## src/rtl/seg_scan_ctrl_pkg.sv

```systemverilog
// Shared constants and types for the seven-segment scan controller.
package seg_pkg;

  localparam int NUM_DIGITS = 4;
  localparam logic [3:0] AN_OFF  = 4'hF;
  localparam logic [6:0] SEG_OFF = 7'h7F;

  // Active-high abcdefg font, entry n at HEX_FONT[n].
  localparam logic [15:0][6:0] HEX_FONT = {
    7'h47, 7'h4F, 7'h3D, 7'h4E, 7'h1F, 7'h77, 7'h7B, 7'h7F,
    7'h70, 7'h5F, 7'h5B, 7'h33, 7'h79, 7'h6D, 7'h30, 7'h7E
  };

  typedef enum logic [1:0] {
    IDLE = 2'd0,
    SHOW = 2'd1,
    GAP  = 2'd2
  } state_t;

endpackage

```

## src/rtl/seg_scan_ctrl_if.sv

```systemverilog
// Display-value bus from the producer and display pin outputs of the scan controller.
interface seg_scan_ctrl_if;
  logic        en;
  logic        load;
  logic [15:0] value;
  logic [3:0]  dp;
  logic [3:0]  an_n;
  logic [6:0]  seg_n;
  logic        dp_n;
  logic        frame_done;

  modport master (output en, load, value, dp, input an_n, seg_n, dp_n, frame_done);
  modport slave  (input en, load, value, dp, output an_n, seg_n, dp_n, frame_done);
endinterface

```

## src/rtl/seg_scan_ctrl_scan_timer.sv

```systemverilog
// Slot counter: counts 0..REFRESH_DIV-1 while running, flags the last lit cycle and slot end.
module scan_timer #(
  parameter int REFRESH_DIV = 100000,
  parameter int GAP_CYCLES  = 1000
) (
  input  logic clk,
  input  logic rst,
  input  logic run,
  output logic gap_start,
  output logic slot_end
);

  localparam int CW = (REFRESH_DIV > 1) ? $clog2(REFRESH_DIV) : 1;

  logic [CW-1:0] cnt;

  assign gap_start = (cnt == CW'(REFRESH_DIV - GAP_CYCLES - 1));
  assign slot_end  = (cnt == CW'(REFRESH_DIV - 1));

  always_ff @(posedge clk or posedge rst) begin
    if (rst) begin
      cnt <= '0;
    end else if (!run || slot_end) begin
      cnt <= '0;
    end else begin
      cnt <= cnt + CW'(1);
    end
  end

endmodule

```

## src/rtl/seg_scan_ctrl.sv

```systemverilog
// 4-digit common-anode scan controller with frame-synchronous shadow register and inter-digit blanking.
// Optional LEADING_ZERO_BLANK_EN darkens leading zero digits 3..1.
module seg_scan_ctrl
  import seg_pkg::*;
#(
  parameter int REFRESH_DIV = 100000,
  parameter int GAP_CYCLES  = 1000
) (
  input  logic            clk,
  input  logic            rst,
  seg_scan_ctrl_if.slave  bus
);

  localparam int IW = $clog2(NUM_DIGITS);

  state_t            state, state_nx;
  logic [IW-1:0]     idx, idx_nx;
  logic              run, gap_start, slot_end, boundary, lit;
  logic [15:0]       pend_val, shad_val;
  logic [3:0]        pend_dp, shad_dp;
  logic [3:0]        nib;
  logic [3:0]        an_d, an_q;
  logic [6:0]        seg_d, seg_q;
  logic              dp_d, dp_q, fd_q;

  assign run = bus.en && (state != IDLE);

  scan_timer #(
    .REFRESH_DIV (REFRESH_DIV),
    .GAP_CYCLES  (GAP_CYCLES)
  ) u_timer (
    .clk       (clk),
    .rst       (rst),
    .run       (run),
    .gap_start (gap_start),
    .slot_end  (slot_end)
  );

  always_ff @(posedge clk or posedge rst) begin
    if (rst) begin
      state <= IDLE;
      idx   <= '0;
    end else begin
      state <= state_nx;
      idx   <= idx_nx;
    end
  end

  always_comb begin
    state_nx = state;
    idx_nx   = idx;
    boundary = 1'b0;
    if (!bus.en) begin
      state_nx = IDLE;
      idx_nx   = '0;
    end else begin
      case (state)
        IDLE: begin
          state_nx = SHOW;
          idx_nx   = '0;
        end
        SHOW: if (gap_start) state_nx = GAP;
        GAP: if (slot_end) begin
          state_nx = SHOW;
          idx_nx   = idx + IW'(1);
          boundary = (idx == IW'(NUM_DIGITS - 1));
        end
        default: state_nx = IDLE;
      endcase
    end
  end

`ifdef LEADING_ZERO_BLANK_EN
  // A zero digit is dark only if every digit above it is dark too; a set dp breaks the run.
  logic [NUM_DIGITS-1:0] lz;
  always_comb begin
    lz = '0;
    lz[NUM_DIGITS-1] = (shad_val[15:12] == 4'h0) && !shad_dp[NUM_DIGITS-1];
    for (int i = NUM_DIGITS - 2; i >= 1; i--) begin
      lz[i] = lz[i+1] && (shad_val[i*4 +: 4] == 4'h0) && !shad_dp[i];
    end
  end
  assign lit = !lz[idx];
`else
  assign lit = 1'b1;
`endif

  assign nib = shad_val[{idx, 2'b00} +: 4];

  always_comb begin
    an_d  = AN_OFF;
    seg_d = SEG_OFF;
    dp_d  = 1'b1;
    if (state == SHOW && lit) begin
      an_d[idx] = 1'b0;
      seg_d     = ~HEX_FONT[nib];
      dp_d      = ~shad_dp[idx];
    end
  end

  always_ff @(posedge clk or posedge rst) begin
    if (rst) begin
      pend_val <= '0;
      pend_dp  <= '0;
      shad_val <= '0;
      shad_dp  <= '0;
      an_q     <= AN_OFF;
      seg_q    <= SEG_OFF;
      dp_q     <= 1'b1;
      fd_q     <= 1'b0;
    end else begin
      if (bus.load) begin
        pend_val <= bus.value;
        pend_dp  <= bus.dp;
      end
      // A load on the boundary cycle bypasses pending so the newest value is never lost.
      if (boundary) begin
        shad_val <= bus.load ? bus.value : pend_val;
        shad_dp  <= bus.load ? bus.dp    : pend_dp;
      end
      an_q  <= an_d;
      seg_q <= seg_d;
      dp_q  <= dp_d;
      fd_q  <= boundary;
    end
  end

  assign bus.an_n       = an_q;
  assign bus.seg_n      = seg_q;
  assign bus.dp_n       = dp_q;
  assign bus.frame_done = fd_q;

endmodule

```

## src/flat_wrapper.sv

```systemverilog
// flat-port wrapper written by rule: the top's interface ports become plain ports
module seg_scan_ctrl_flat import seg_pkg::*;
#(
  parameter int REFRESH_DIV = 100000,
  parameter int GAP_CYCLES  = 1000
)
  (clk, rst, bus_en, bus_load, bus_value, bus_dp, bus_an_n, bus_seg_n, bus_dp_n, bus_frame_done);
  seg_scan_ctrl_if bus_i ();
  input  logic clk;
  input  logic rst;
  input wire logic [$bits(bus_i.en)-1:0] bus_en;
  input wire logic [$bits(bus_i.load)-1:0] bus_load;
  input wire logic [$bits(bus_i.value)-1:0] bus_value;
  input wire logic [$bits(bus_i.dp)-1:0] bus_dp;
  output wire logic [$bits(bus_i.an_n)-1:0] bus_an_n;
  output wire logic [$bits(bus_i.seg_n)-1:0] bus_seg_n;
  output wire logic [$bits(bus_i.dp_n)-1:0] bus_dp_n;
  output wire logic [$bits(bus_i.frame_done)-1:0] bus_frame_done;
  assign bus_i.en = bus_en;
  assign bus_i.load = bus_load;
  assign bus_i.value = bus_value;
  assign bus_i.dp = bus_dp;
  assign bus_an_n = bus_i.an_n;
  assign bus_seg_n = bus_i.seg_n;
  assign bus_dp_n = bus_i.dp_n;
  assign bus_frame_done = bus_i.frame_done;
  seg_scan_ctrl #(.REFRESH_DIV(REFRESH_DIV), .GAP_CYCLES(GAP_CYCLES)) u_core (.clk(clk), .rst(rst), .bus(bus_i));
endmodule
```

## config.mk

```make
export PLATFORM = asap7
export DESIGN_NAME = seg_scan_ctrl_flat
export DESIGN_NICKNAME = d
export VERILOG_FILES = /design/src/rtl/seg_scan_ctrl_pkg.sv /design/src/rtl/seg_scan_ctrl_if.sv /design/src/rtl/seg_scan_ctrl_scan_timer.sv /design/src/rtl/seg_scan_ctrl.sv /design/src/flat_wrapper.sv
export SDC_FILE = /design/constraint.sdc
export NUM_CORES = 1
export LEC_CHECK = 0
export BUFFER_PORTS_ARGS = -buffer_cell BUFx4_ASAP7_75t_R
export CORE_ASPECT_RATIO = 2
export CORE_MARGIN = 1
export CORE_UTILIZATION = 40
export CORNER = WC
export DETAILED_ROUTE_END_ITERATION = 6
export PLACE_DENSITY = 0.68
export SYNTH_ARGS = -nofsm -noshare
export SYNTH_HDL_FRONTEND = slang
export SYNTH_SLANG_ARGS = --single-unit
```

## constraint.sdc

```tcl
# times in ps, capacitances in fF
create_clock -name clk -period 641 [get_ports clk]
set_input_delay 128.2 -clock clk [delete_from_list [all_inputs] [get_ports clk]]
set_output_delay 128.2 -clock clk [all_outputs]
set_load 1 [all_outputs]
```

==> flow_summary.yaml, run 1 <==
synthesis:
  synth.avg_cell_area_um2: 0.150
  synthArstFlopShare_pct: 100
  synth_cells: 359
  yosysMostFrequentCell: "DFFASRHQNx1"
  synth_area_leaders: "DFFASRHQNx1, OR3x1, OA21x2, AO21x1, NOR2x1"
  synth_ff_type: "DFFASRHQNx1"
  syn-cell-area_um2: 53.9
  yosysSeqAreaShare_pct: 52.0
  synth_seq_cells: 74
  synth_top_area_share_pct: 52.0
  synth_area_leader_cell: "DFFASRHQNx1"
  yosys-top-cells-count: "DFFASRHQNx1, INVx1, OR3x1, AO21x1, NOR2x1"
  synth_cell_type_count: 32
  yosysWarnings: 1
setup_path:
  cp-end-kind: "register"
  path_buf_inv: 1
  setup.worst_path.start: "u_core.u_timer.cnt[0]$_DFF_PP0_"
  criticalPathCategory: "reg2reg"
  critPathMostFrequentCell: "OR5x1"
  r2r-start: "u_core.u_timer.cnt[0]$_DFF_PP0_"
  path_cells: "OR5x1 -> OR5x1 -> BUFx2 -> NAND2x1 -> AO32x1"
  critPathTopFamily: "simple AND/OR/NAND/NOR gates"
  cpMaxStageDelayCell: "DFFASRHQNx1"
  startpoint_type: "register"
  critPathArrivalTime_ps: 602
  crit_required_ps: 705
  slowest_delay_ps: 120
  cp_max_fo: 23
floorplan:
  initial_core_util_pct: 40.8
  coreArea_um2: 132
  rows: 60
  die_w_um: 10.2
  io_pins: 37
  die_h_um: 18.4
  die-area_um2: 188
pwr:
  power_density_mw_per_mm2: 3020
  vdd_ir_drop_max_v: 0.000976
  p_leak_nw: 563
sta:
  slew_headroom_pct: 32.7
  period_minus_slack_ps: 539
  worstMarginPinSlew_ps: 215
  maxSlewViolCount: 0
  fin_setup_tns_ps: 0
  finalCritPeriodShare_pct: 84.1
  rsz0062_at_grt: "false"
  fin_skew_ps: 6.07
  hold_viol_final: 0
  finalSetupViolations: 0
  fmax_mhz: 1860
layout:
  final_nets: 489
  fin_cells: 589
  fin_util_pct: 49.2
  fill_cells: 688
  synthToLayoutAreaGrowth_pct: 20.5
  drive_gt1_share_pct: 26.0
  diodes: 0
placed_design:
  gp_congestion: 0.590
  port_buffers: 36
  dpl.cell_count: 574
  hpwl_um: 733
drt:
  drt-wirelength-per-cell_um: 1.69
  dr.pass1.iters: 4
  drc: 0
  via_per_inst: 5.98
  drtIter0Drc: 56
  routed_wl_um: 998
  postRouteAntennaNets: 0
  vias: 3521
cts:
  cts_hold_buf: 0
  ctsHtreeMaxLevel: 3
  cts_buffers: 9
  cts-root-buf: "BUFx4"
  postCtsSetupRepairBufs: 0
  cts_resized: 0
  clk_pin_slew_worst_paths_ps: 37
  clkLatencyLatePin_ps: 91
  cts.sinks: 74
  tritoncts: "built"
  cts_buffer_depth: 2
grt:
  grt_pass1_vias: 3459
  grt_overflow: 0
  grt_pass1_wl_um: 1620
  grt_start_max_net_pins: 44
  grt.total_usage_pct: 6.78
flow_run:
  max_cap_viol_count: 0
worst_hold_path:
  hp-class: "in2async"
run_status:
  run_status: "completed"
-- path summary, 6_finish.rpt --
kind / slack, ps / cells past startpoint / endpoint
max in group asynchronous: 384 / 3 / u_core.shad_val[1]$_DFFE_PP0P_
min in group clk: 79 / 2 / u_core.pend_val[11]$_DFF_PP0_
worst min register to register: 107 / 2 / u_core.shad_val[15]$_DFFE_PP0P_
worst min-delay path: 77 / 2 / u_core.pend_val[15]$_DFF_PP0_
worst max-delay path: 102 / 5 / u_core.idx[1]$_DFFE_PP0P_
worst max register to register: 102 / 5 / u_core.idx[1]$_DFFE_PP0P_
-- registers in the layout (all words and copies together), names as in the netlist --
| signal | flops |
|---|---|
| u_core.idx | 2 |
| u_core.bus.seg_n | 7 |
| u_core.bus.frame_done | 1 |
| u_core.state | 2 |
| u_core.bus.dp_n | 1 |
| u_core.u_timer.cnt | 17 |
| u_core.pend_dp | 4 |
| u_core.pend_val | 16 |
| u_core.shad_dp | 4 |
| u_core.bus.an_n | 4 |
| u_core.shad_val | 16 |
-- report_power, final --
part	leakage, nW	internal [mW]	switching (mW)
sequential	169	0.0861	0.00349
clock	30.5	0.0358	0.0371
combinational	363	0.0164	0.0169
-- area by class of cell --
class,count,area (um^2),area share [%]
clock buffer,12,1.50,2.31
clock inverter,3,0.248,0.382
inverter,45,2.00,3.07
multi-input combinational,220,22.4,34.4
sequential,74,28.1,43.2
tap,120,3.50,5.39
tie,74,3.24,4.98
timing repair buffer,41,4.08,6.28
-- cells in the final DEF (no fill, tap or decap), drive strengths merged, types with 6 or more instances in the layout --
cell type  netlist  layout
INV             45      48
OA211            8       8
NAND2           23      23
OR3             35      35
AO21            24      24
NOR2            24      24
AO211            7       7
OA21            21      21
OR5              6       6
DFFASRHQN       74      74
AND3            22      22
TIEHI            1      74
OR2              7       7
AND2            15      15
BUF             19      53
-- through the flow --
step	hold slack [ps]	power [mW]	setup WS, ps	cell area, um^2
after floorplan	102	0.117	30.0	57.1
after global placement	106	0.125	116	63.2
after detailed placement	106	0.126	109	63.2
after CTS	75.9	0.197	102	65.0
after global routing	72.3	0.203	85.3	65.0
final	76.7	0.196	102	65.0
-- logic make-up (layout without fill, tap and decap cells) --
logic type,count (synthesis),count (layout),share of synthesized area (%)
simple gates,140,140,23.5
xor+xnor,3,3,0.892
compound gates,76,76,16.8
buf+inv,64,101,6.46
fa+ha+maj,1,1,0.243
other cells,1,74,0.0811
flops,74,74,52.0
-- routing by layer --
metal / wire [um] / GRT usage, %
M7: 0 / 0
M6: 0 / 0
M4: 44 / 1.87
M3: 590 / 15.8
M5: 41 / 2.72
M2: 322 / 12.3
No activity file was read; power rests on OpenSTA's default activity.
==> run 2: changes to the inputs <==
ABC_AREA = 1   (was unset)
clock period = 528 ps   (was 641 ps; I/O delays follow)
==> run 2 against run 1 <==
Sequential share of layout area shrank 4.5 points. Critical path type unchanged. Synthesized cell count up 21%. Count of clock-buffer cells in the layout rose by 1. Clock skew increased by 1.1 ps. Utilization is 0.86 points lower. Clock power rose by 23%. Total power is 34% higher. Non-clock buffer count grew 1. Combinational power up 83%.
==> flow_summary.yaml, run 2 <==
cts:
  cts_buffer_depth: 2
  cts_buffers: 9
  ctsHtreeMaxLevel: 3
  cts_hold_buf: 0
  clk_pin_slew_worst_paths_ps: 36
  postCtsSetupRepairBufs: 0
  cts-root-buf: "BUFx4"
  cts_resized: 0
  cts.sinks: 74
  clkLatencyLatePin_ps: 93
  tritoncts: "built"
placed_design:
  port_buffers: 36
  dpl.cell_count: 662
  hpwl_um: 740
  gp_congestion: 0.552
setup_path:
  rrSetupSlack_ps: 60
  critPathMostFrequentCell: "OAI21x1"
  cp-end-kind: "register"
  cp_max_fo: 11
  r2r_cells: 8
  r2r-end: "u_core.bus.seg_n[0]$_DFF_PP1_"
  path_cells: "BUFx2 -> NOR2x1 -> OAI21x1 -> NAND2x2 -> INVx4 -> OAI21x1 -> OAI21x1 -> OAI21x1"
  slowest_delay_ps: 130
  startpoint_type: "register"
  cpMaxStageDelayCell: "DFFASRHQNx1"
  critPathArrivalTime_ps: 530
  crit_required_ps: 590
  criticalPathCategory: "reg2reg"
  r2r-start: "u_core.idx[0]$_DFFE_PP0P_"
synthesis:
  synth_cell_type_count: 32
  synth.avg_cell_area_um2: 0.141
  synth_seq_cells: 74
  yosysSeqAreaShare_pct: 45.7
  synthArstFlopShare_pct: 100
  synth_ff_type: "DFFASRHQNx1"
  yosys-top-cells-count: "INVx1, DFFASRHQNx1, OAI21x1, NAND2x1, NOR2x1"
  synth_area_leaders: "DFFASRHQNx1, OAI21x1, NAND2x1, NOR2x1, INVx1"
  synth_cells: 435
  yosysWarnings: 1
  yosysMostFrequentCell: "INVx1"
  synth_area_leader_cell: "DFFASRHQNx1"
  syn-cell-area_um2: 61.4
  synth_top_area_share_pct: 45.7
layout:
  fin_cells: 678
  final_common_cell: "INVx1"
  largest-register: "u_core.u_timer.cnt"
  fill_cells: 793
  final_nets: 569
  final_cell_mix: "INVx1, DFFASRHQNx1, TIEHIx1"
  synthToLayoutAreaGrowth_pct: 18.3
  diodes: 0
  largestRegisters: "u_core.u_timer.cnt x17, u_core.pend_val x16, u_core.shad_val x16"
  largest_reg_flops: 17
  drive_gt1_share_pct: 21.3
floorplan:
  die_w_um: 10.8
  io_pins: 37
  initial_core_util_pct: 40.8
  rows: 64
  die-area_um2: 210
  die_h_um: 19.5
  coreArea_um2: 150
grt:
  grt_start_max_net_pins: 44
  grt_pass1_vias: 3749
  grt_overflow: 0
  grt_pass1_wl_um: 1680
  grt.total_usage_pct: 6.20
pwr:
  switching_share_pct: 32.3
  vdd_ir_drop_max_v: 0.00152
  seqPwrFrac_pct: 42.4
  p_int_uw: 177
  clock_power_share_pct: 34.1
  p_sw_uw: 84.8
  p_leak_nw: 706
  power_density_mw_per_mm2: 3610
  p_comb_share_pct: 23.5
sta:
  hold_viol_final: 0
  holdWs_ps: 63.1
  period_minus_slack_ps: 468
  finalSetupViolations: 0
  rsz0062_at_grt: "false"
  fin_skew_ps: 7.20
  worstMarginPinSlew_ps: 219
  finalCritPeriodShare_pct: 88.6
  fin_setup_tns_ps: 0
  slew_headroom_pct: 31.7
  maxSlewViolCount: 0
  fmax_mhz: 2140
drt:
  drt-m2-wl_um: 347
  m4RoutedLength_um: 46
  drt-wirelength-per-cell_um: 1.42
  m3_length_um: 529
  drtIter0Drc: 75
  routed_wl_um: 962
  postRouteAntennaNets: 0
  dr.pass1.iters: 2
  drc: 0
  via_per_inst: 5.49
  vias: 3723
worst_hold_path:
  hold_depth: 3
  min_to: "u_core.state[0]$_DFFE_PP0P_"
  hp-start: "bus_en"
  hp-class: "in2reg"
flow_run:
  max_cap_viol_count: 0
run_status:
  run_status: "completed"
==> run 2: how the worst max path moves through the flow <==
stage,from,endpoint
final,u_core.idx[0]$_DFFE_PP0P_,u_core.bus.seg_n[0]$_DFF_PP1_
after global routing,u_core.idx[0]$_DFFE_PP0P_,u_core.bus.seg_n[4]$_DFF_PP1_
after CTS,u_core.idx[0]$_DFFE_PP0P_,u_core.bus.seg_n[4]$_DFF_PP1_
after detailed placement,u_core.idx[0]$_DFFE_PP0P_,u_core.bus.seg_n[0]$_DFF_PP1_
after global placement,u_core.idx[0]$_DFFE_PP0P_,u_core.bus.seg_n[4]$_DFF_PP1_
after floorplan,u_core.u_timer.cnt[0]$_DFF_PP0_,u_core.u_timer.cnt[12]$_DFF_PP0_
==> run 2: kinds of logic after synthesis <==
logic type,count (synthesis),synth area share [%]
xor gates and xnor gates,7,1.83
AOI/OAI and AO/OA,113,20.6
DFF,74,45.7
buffers and inverters,101,9.22
other,1,0.0713
and+or+nand+nor,139,22.5
==> run 2: worst max-delay path, delay by kind of cell, from the launching register on <==
family	cells	cell delay, ps
and+or+nand+nor	2	83
AOI/OAI and AO/OA	4	111
buffers and inverters	2	110
DFF	1	130
==> run 2: layout make-up <==
class	instances	area (um^2)	area share (%)
Timing Repair Buffer	42	4.18	5.76
Inverter	85	3.98	5.48
Clock buffer	13	1.57	2.17
Tap cell	128	3.73	5.14
Clock inverter	3	0.233	0.321
Tie cell	74	3.24	4.46
Sequential cell	74	28.1	38.6
Multi-Input combinational cell	259	27.6	38.0
==> run 2: per-stage QoR <==
| step | total power, mW | cell area, um^2 | util (%) | setup slack [ps] |
|---|---|---|---|---|
| after floorplan | 0.158 | 64.6 | - | 133 |
| after global placement | 0.175 | 70.8 | 47.1 | 75.6 |
| after detailed placement | 0.176 | 70.8 | 47.1 | 67.8 |
| after CTS | 0.265 | 72.6 | 48.3 | 60.4 |
| after global routing | 0.273 | 72.6 | 48.3 | 41.2 |
| final | 0.262 | 72.6 | 48.3 | 60.3 |
==> run 2: layer usage <==
layer / part of all wire [%] / vias to the layer above / global-route usage (%)
M1: - / 1497 / -
M4: 4.8 / 32 / 1.85
M6: 0 / 0 / 0
M2: 36 / 2102 / 12.8
M7: 0 / - / 0
M5: 4.0 / 0 / 2.69
M3: 55 / 92 / 12.9
==> run 2: power by group through the flow <==
stage	Sequential, mW	Combinational (mW)	Clock (mW)
2_1_floorplan	0.113	0.0445	0
5_1_grt	0.112	0.0657	0.0956
4_1_cts	0.111	0.0624	0.0912
6_report	0.111	0.0616	0.0895
3_3_place_gp	0.114	0.0616	0
3_5_place_dp	0.114	0.0622	0
==> run 3: changes to the inputs <==
CTS_BUF_LIST = BUFx8_ASAP7_75t_R BUFx16f_ASAP7_75t_R   (was unset)
SYNTH_HIERARCHICAL = 1   (was unset)
SYNTH_MINIMUM_KEEP_SIZE = 0   (was unset)
==> run 3 against run 2 <==
Area after synthesis down 0.90%. Highest routed layer unchanged. Critical endpoint is now u_core/shad_dp[3]$_DFFE_PP0P_. Utilization is 0.29 points higher. Synthesized cell count fell by 5.5%. Total power down 9.1%.
==> flow_summary.yaml, run 3 <==
synthesis:
  synth_top_area_share_pct: 46.1
  synth_comb_area_leader: "simple AND/OR/NAND/NOR gates"
  synth_area_leader_cell: "DFFASRHQNx1"
  synth_seq_cells: 74
  yosysMostFrequentCell: "NOR2x1"
  synth-xor-area-share_pct: 2.37
  syn-cell-area_um2: 60.8
  synth_area_leaders: "DFFASRHQNx1, NOR2x1, AO21x1, OAI21x1, NAND2x1"
  synthArstFlopShare_pct: 100
  yosysSeqAreaShare_pct: 46.1
  synth.avg_cell_area_um2: 0.148
  synth_cell_type_count: 32
  yosysWarnings: 34
  synthSimpleGateAreaFrac_pct: 27.9
  synth_ff_type: "DFFASRHQNx1"
  synth_adder_area_share_pct: 0
  yosys-top-cells-count: "NOR2x1, DFFASRHQNx1, AO21x1, INVx1, NAND2x1"
  synth-compound-area-share_pct: 15.6
  synth_cells: 411
setup_path:
  critPathTopFamily: "simple AND/OR/NAND/NOR gates"
  criticalPathCategory: "reg2reg"
  startpoint_type: "register"
  crit_required_ps: 597
  path_cells: "NOR2x2 -> NAND3x1 -> OR3x1 -> NOR2x1 -> AND3x2 -> BUFx2 -> NOR2x1 -> AO21x1"
  rrSetupSlack_ps: 49
  slowest_delay_ps: 119
  critPathMostFrequentCell: "NOR2x1"
  cpMaxStageDelayCell: "DFFASRHQNx1"
  critPathArrivalTime_ps: 548
  cp-end-kind: "register"
  path_buf_inv: 1
  r2r_cells: 8
  r2r-start: "u_core/u_timer/cnt[0]$_DFF_PP0_"
  cp_max_fo: 9
  r2r-end: "u_core/shad_dp[3]$_DFFE_PP0P_"
drt:
  vias: 3576
  postRouteAntennaNets: 0
  dr.pass1.iters: 3
  via_per_inst: 5.43
  routed_wl_um: 901
  drtIter0Drc: 76
  drt-wirelength-per-cell_um: 1.37
  drc: 0
pwr:
  p_leak_nw: 732
  seqPwrFrac_pct: 44.9
  p_sw_uw: 70.3
  p_comb_share_pct: 12.0
  power_density_mw_per_mm2: 3280
  switching_share_pct: 29.5
  vdd_ir_drop_max_v: 0.00139
  p_int_uw: 167
  clock_power_share_pct: 43.1
cts:
  ctsHtreeMaxLevel: 3
  clk_pin_slew_worst_paths_ps: 26
  cts.sinks: 74
  cts_buffer_depth: 2
  clkLatencyLatePin_ps: 76
  cts-root-buf: "BUFx8"
  postCtsSetupRepairBufs: 0
  cts_hold_buf: 0
  cts_buffers: 9
  tritoncts: "built"
  cts_resized: 0
grt:
  grt_pass1_vias: 3292
  grt_pass1_wl_um: 1570
  grt_overflow: 0
  grt_start_max_net_pins: 47
  grt.total_usage_pct: 5.74
floorplan:
  io_pins: 37
  die_w_um: 10.7
  coreArea_um2: 149
  initial_core_util_pct: 40.7
  die_h_um: 19.4
  die-area_um2: 208
  rows: 64
layout:
  multiInputGateArea_um2: 27.9
  final_common_cell: "NOR2x1"
  synthToLayoutAreaGrowth_pct: 19.4
  largestRegisters: "u_core/u_timer/cnt x17, u_core/pend_val x16, u_core/shad_val x16"
  largest_reg_flops: 17
  seqCellArea_um2: 28.1
  final_cell_mix: "NOR2x1, DFFASRHQNx1, TIEHIx1"
  final_nets: 550
  fin_util_pct: 48.6
  drive_gt1_share_pct: 22.0
  diodes: 0
  fill_cells: 748
  largest-register: "u_core/u_timer/cnt"
sta:
  finalCritPeriodShare_pct: 90.8
  fmax_mhz: 2090
  fin_setup_tns_ps: 0
  fin_skew_ps: 4.30
  hold_viol_final: 0
  setup_ws_ps: 48.6
  finalSetupViolations: 0
  period_minus_slack_ps: 479
  slew_headroom_pct: 27.2
  rsz0062_at_grt: "false"
  maxSlewViolCount: 0
  worstMarginPinSlew_ps: 233
worst_hold_path:
  hp-class: "in2reg"
  min_to: "u_core/pend_val[4]$_DFF_PP0_"
  hp-start: "bus_value[4]"
  hold_depth: 2
placed_design:
  hpwl_um: 692
  gp_congestion: 0.518
  port_buffers: 36
  pre_cts_ws_ps: 48.0
run_status:
  run_status: "completed"
flow_run:
  max_cap_viol_count: 0
[run 3: layout make-up]
| class | count | area share [%] |
|---|---|---|
| Sequential cell | 74 | 38.7 |
| Multi-Input combinational cell | 268 | 38.4 |
| Clock buffer | 9 | 2.17 |
| Tap cell | 128 | 5.14 |
| Timing Repair Buffer | 51 | 6.89 |
| Inverter | 48 | 3.13 |
| Tie cell | 74 | 4.46 |
| Clock inverter | 7 | 1.17 |
[run 3: per-stage QoR]
step	cells	hold slack, ps	cell area (um^2)	power, mW
after floorplan	483	105	63.9	0.130
after global placement	643	109	70.2	0.138
after detailed placement	643	109	70.2	0.138
after CTS	659	71.7	72.6	0.240
after global routing	659	69.7	72.6	0.246
final	659	73.1	72.6	0.238
[run 3: kinds of logic after synthesis]
kind of cell | after synthesis
AO/OA/AOI/OAI | 93
flip-flops | 74
other | 2
XOR/XNOR | 9
AND/OR/NAND/NOR | 166
buffers and inverters | 67
[run 3: worst max-delay path by stage]
stage / startpoint / endpoint / slack, ps / cells after the start
6_report: u_core/u_timer/cnt[0]$_DFF_PP0_ / u_core/shad_dp[3]$_DFFE_PP0P_ / 49 / 8
5_1_grt: u_core/u_timer/cnt[0]$_DFF_PP0_ / u_core/shad_dp[3]$_DFFE_PP0P_ / 27 / 8
4_1_cts: u_core/u_timer/cnt[0]$_DFF_PP0_ / u_core/shad_dp[3]$_DFFE_PP0P_ / 46 / 8
3_5_place_dp: u_core/u_timer/cnt[0]$_DFF_PP0_ / u_core/shad_dp[3]$_DFFE_PP0P_ / 48 / 8
3_3_place_gp: u_core/u_timer/cnt[0]$_DFF_PP0_ / u_core/shad_val[13]$_DFFE_PP0P_ / 63 / 8
2_1_floorplan: rst / u_core/bus.an_n[0]$_DFF_PP1_ / 42 / 1
[run 3: power groups by stage]
stage	registers [mW]	logic, mW	clock network, mW
after global placement	0.109	0.0286	0
after floorplan	0.109	0.0209	0
final	0.107	0.0285	0.103
after detailed placement	0.109	0.0287	0
after global routing	0.107	0.0305	0.108
after CTS	0.107	0.0287	0.104
[run 3: per-layer routing]
metal | routed length, um | GRT usage [%] | part of all wire, %
M7 | 0 | 0 | 0
M6 | 0 | 0 | 0
M5 | 19 | 1.80 | 2.1
M4 | 73 | 1.85 | 8.1
M3 | 434 | 10.6 | 48
M2 | 374 | 14.1 | 42
[run 3: worst register-to-register path, delay by kind of cell (launching register included)]
kind	cells	stage delay (ps)
and+or+nand+nor	6	261
DFF	1	119
buffers and inverters	1	57
AOI/OAI and AO/OA	1	36
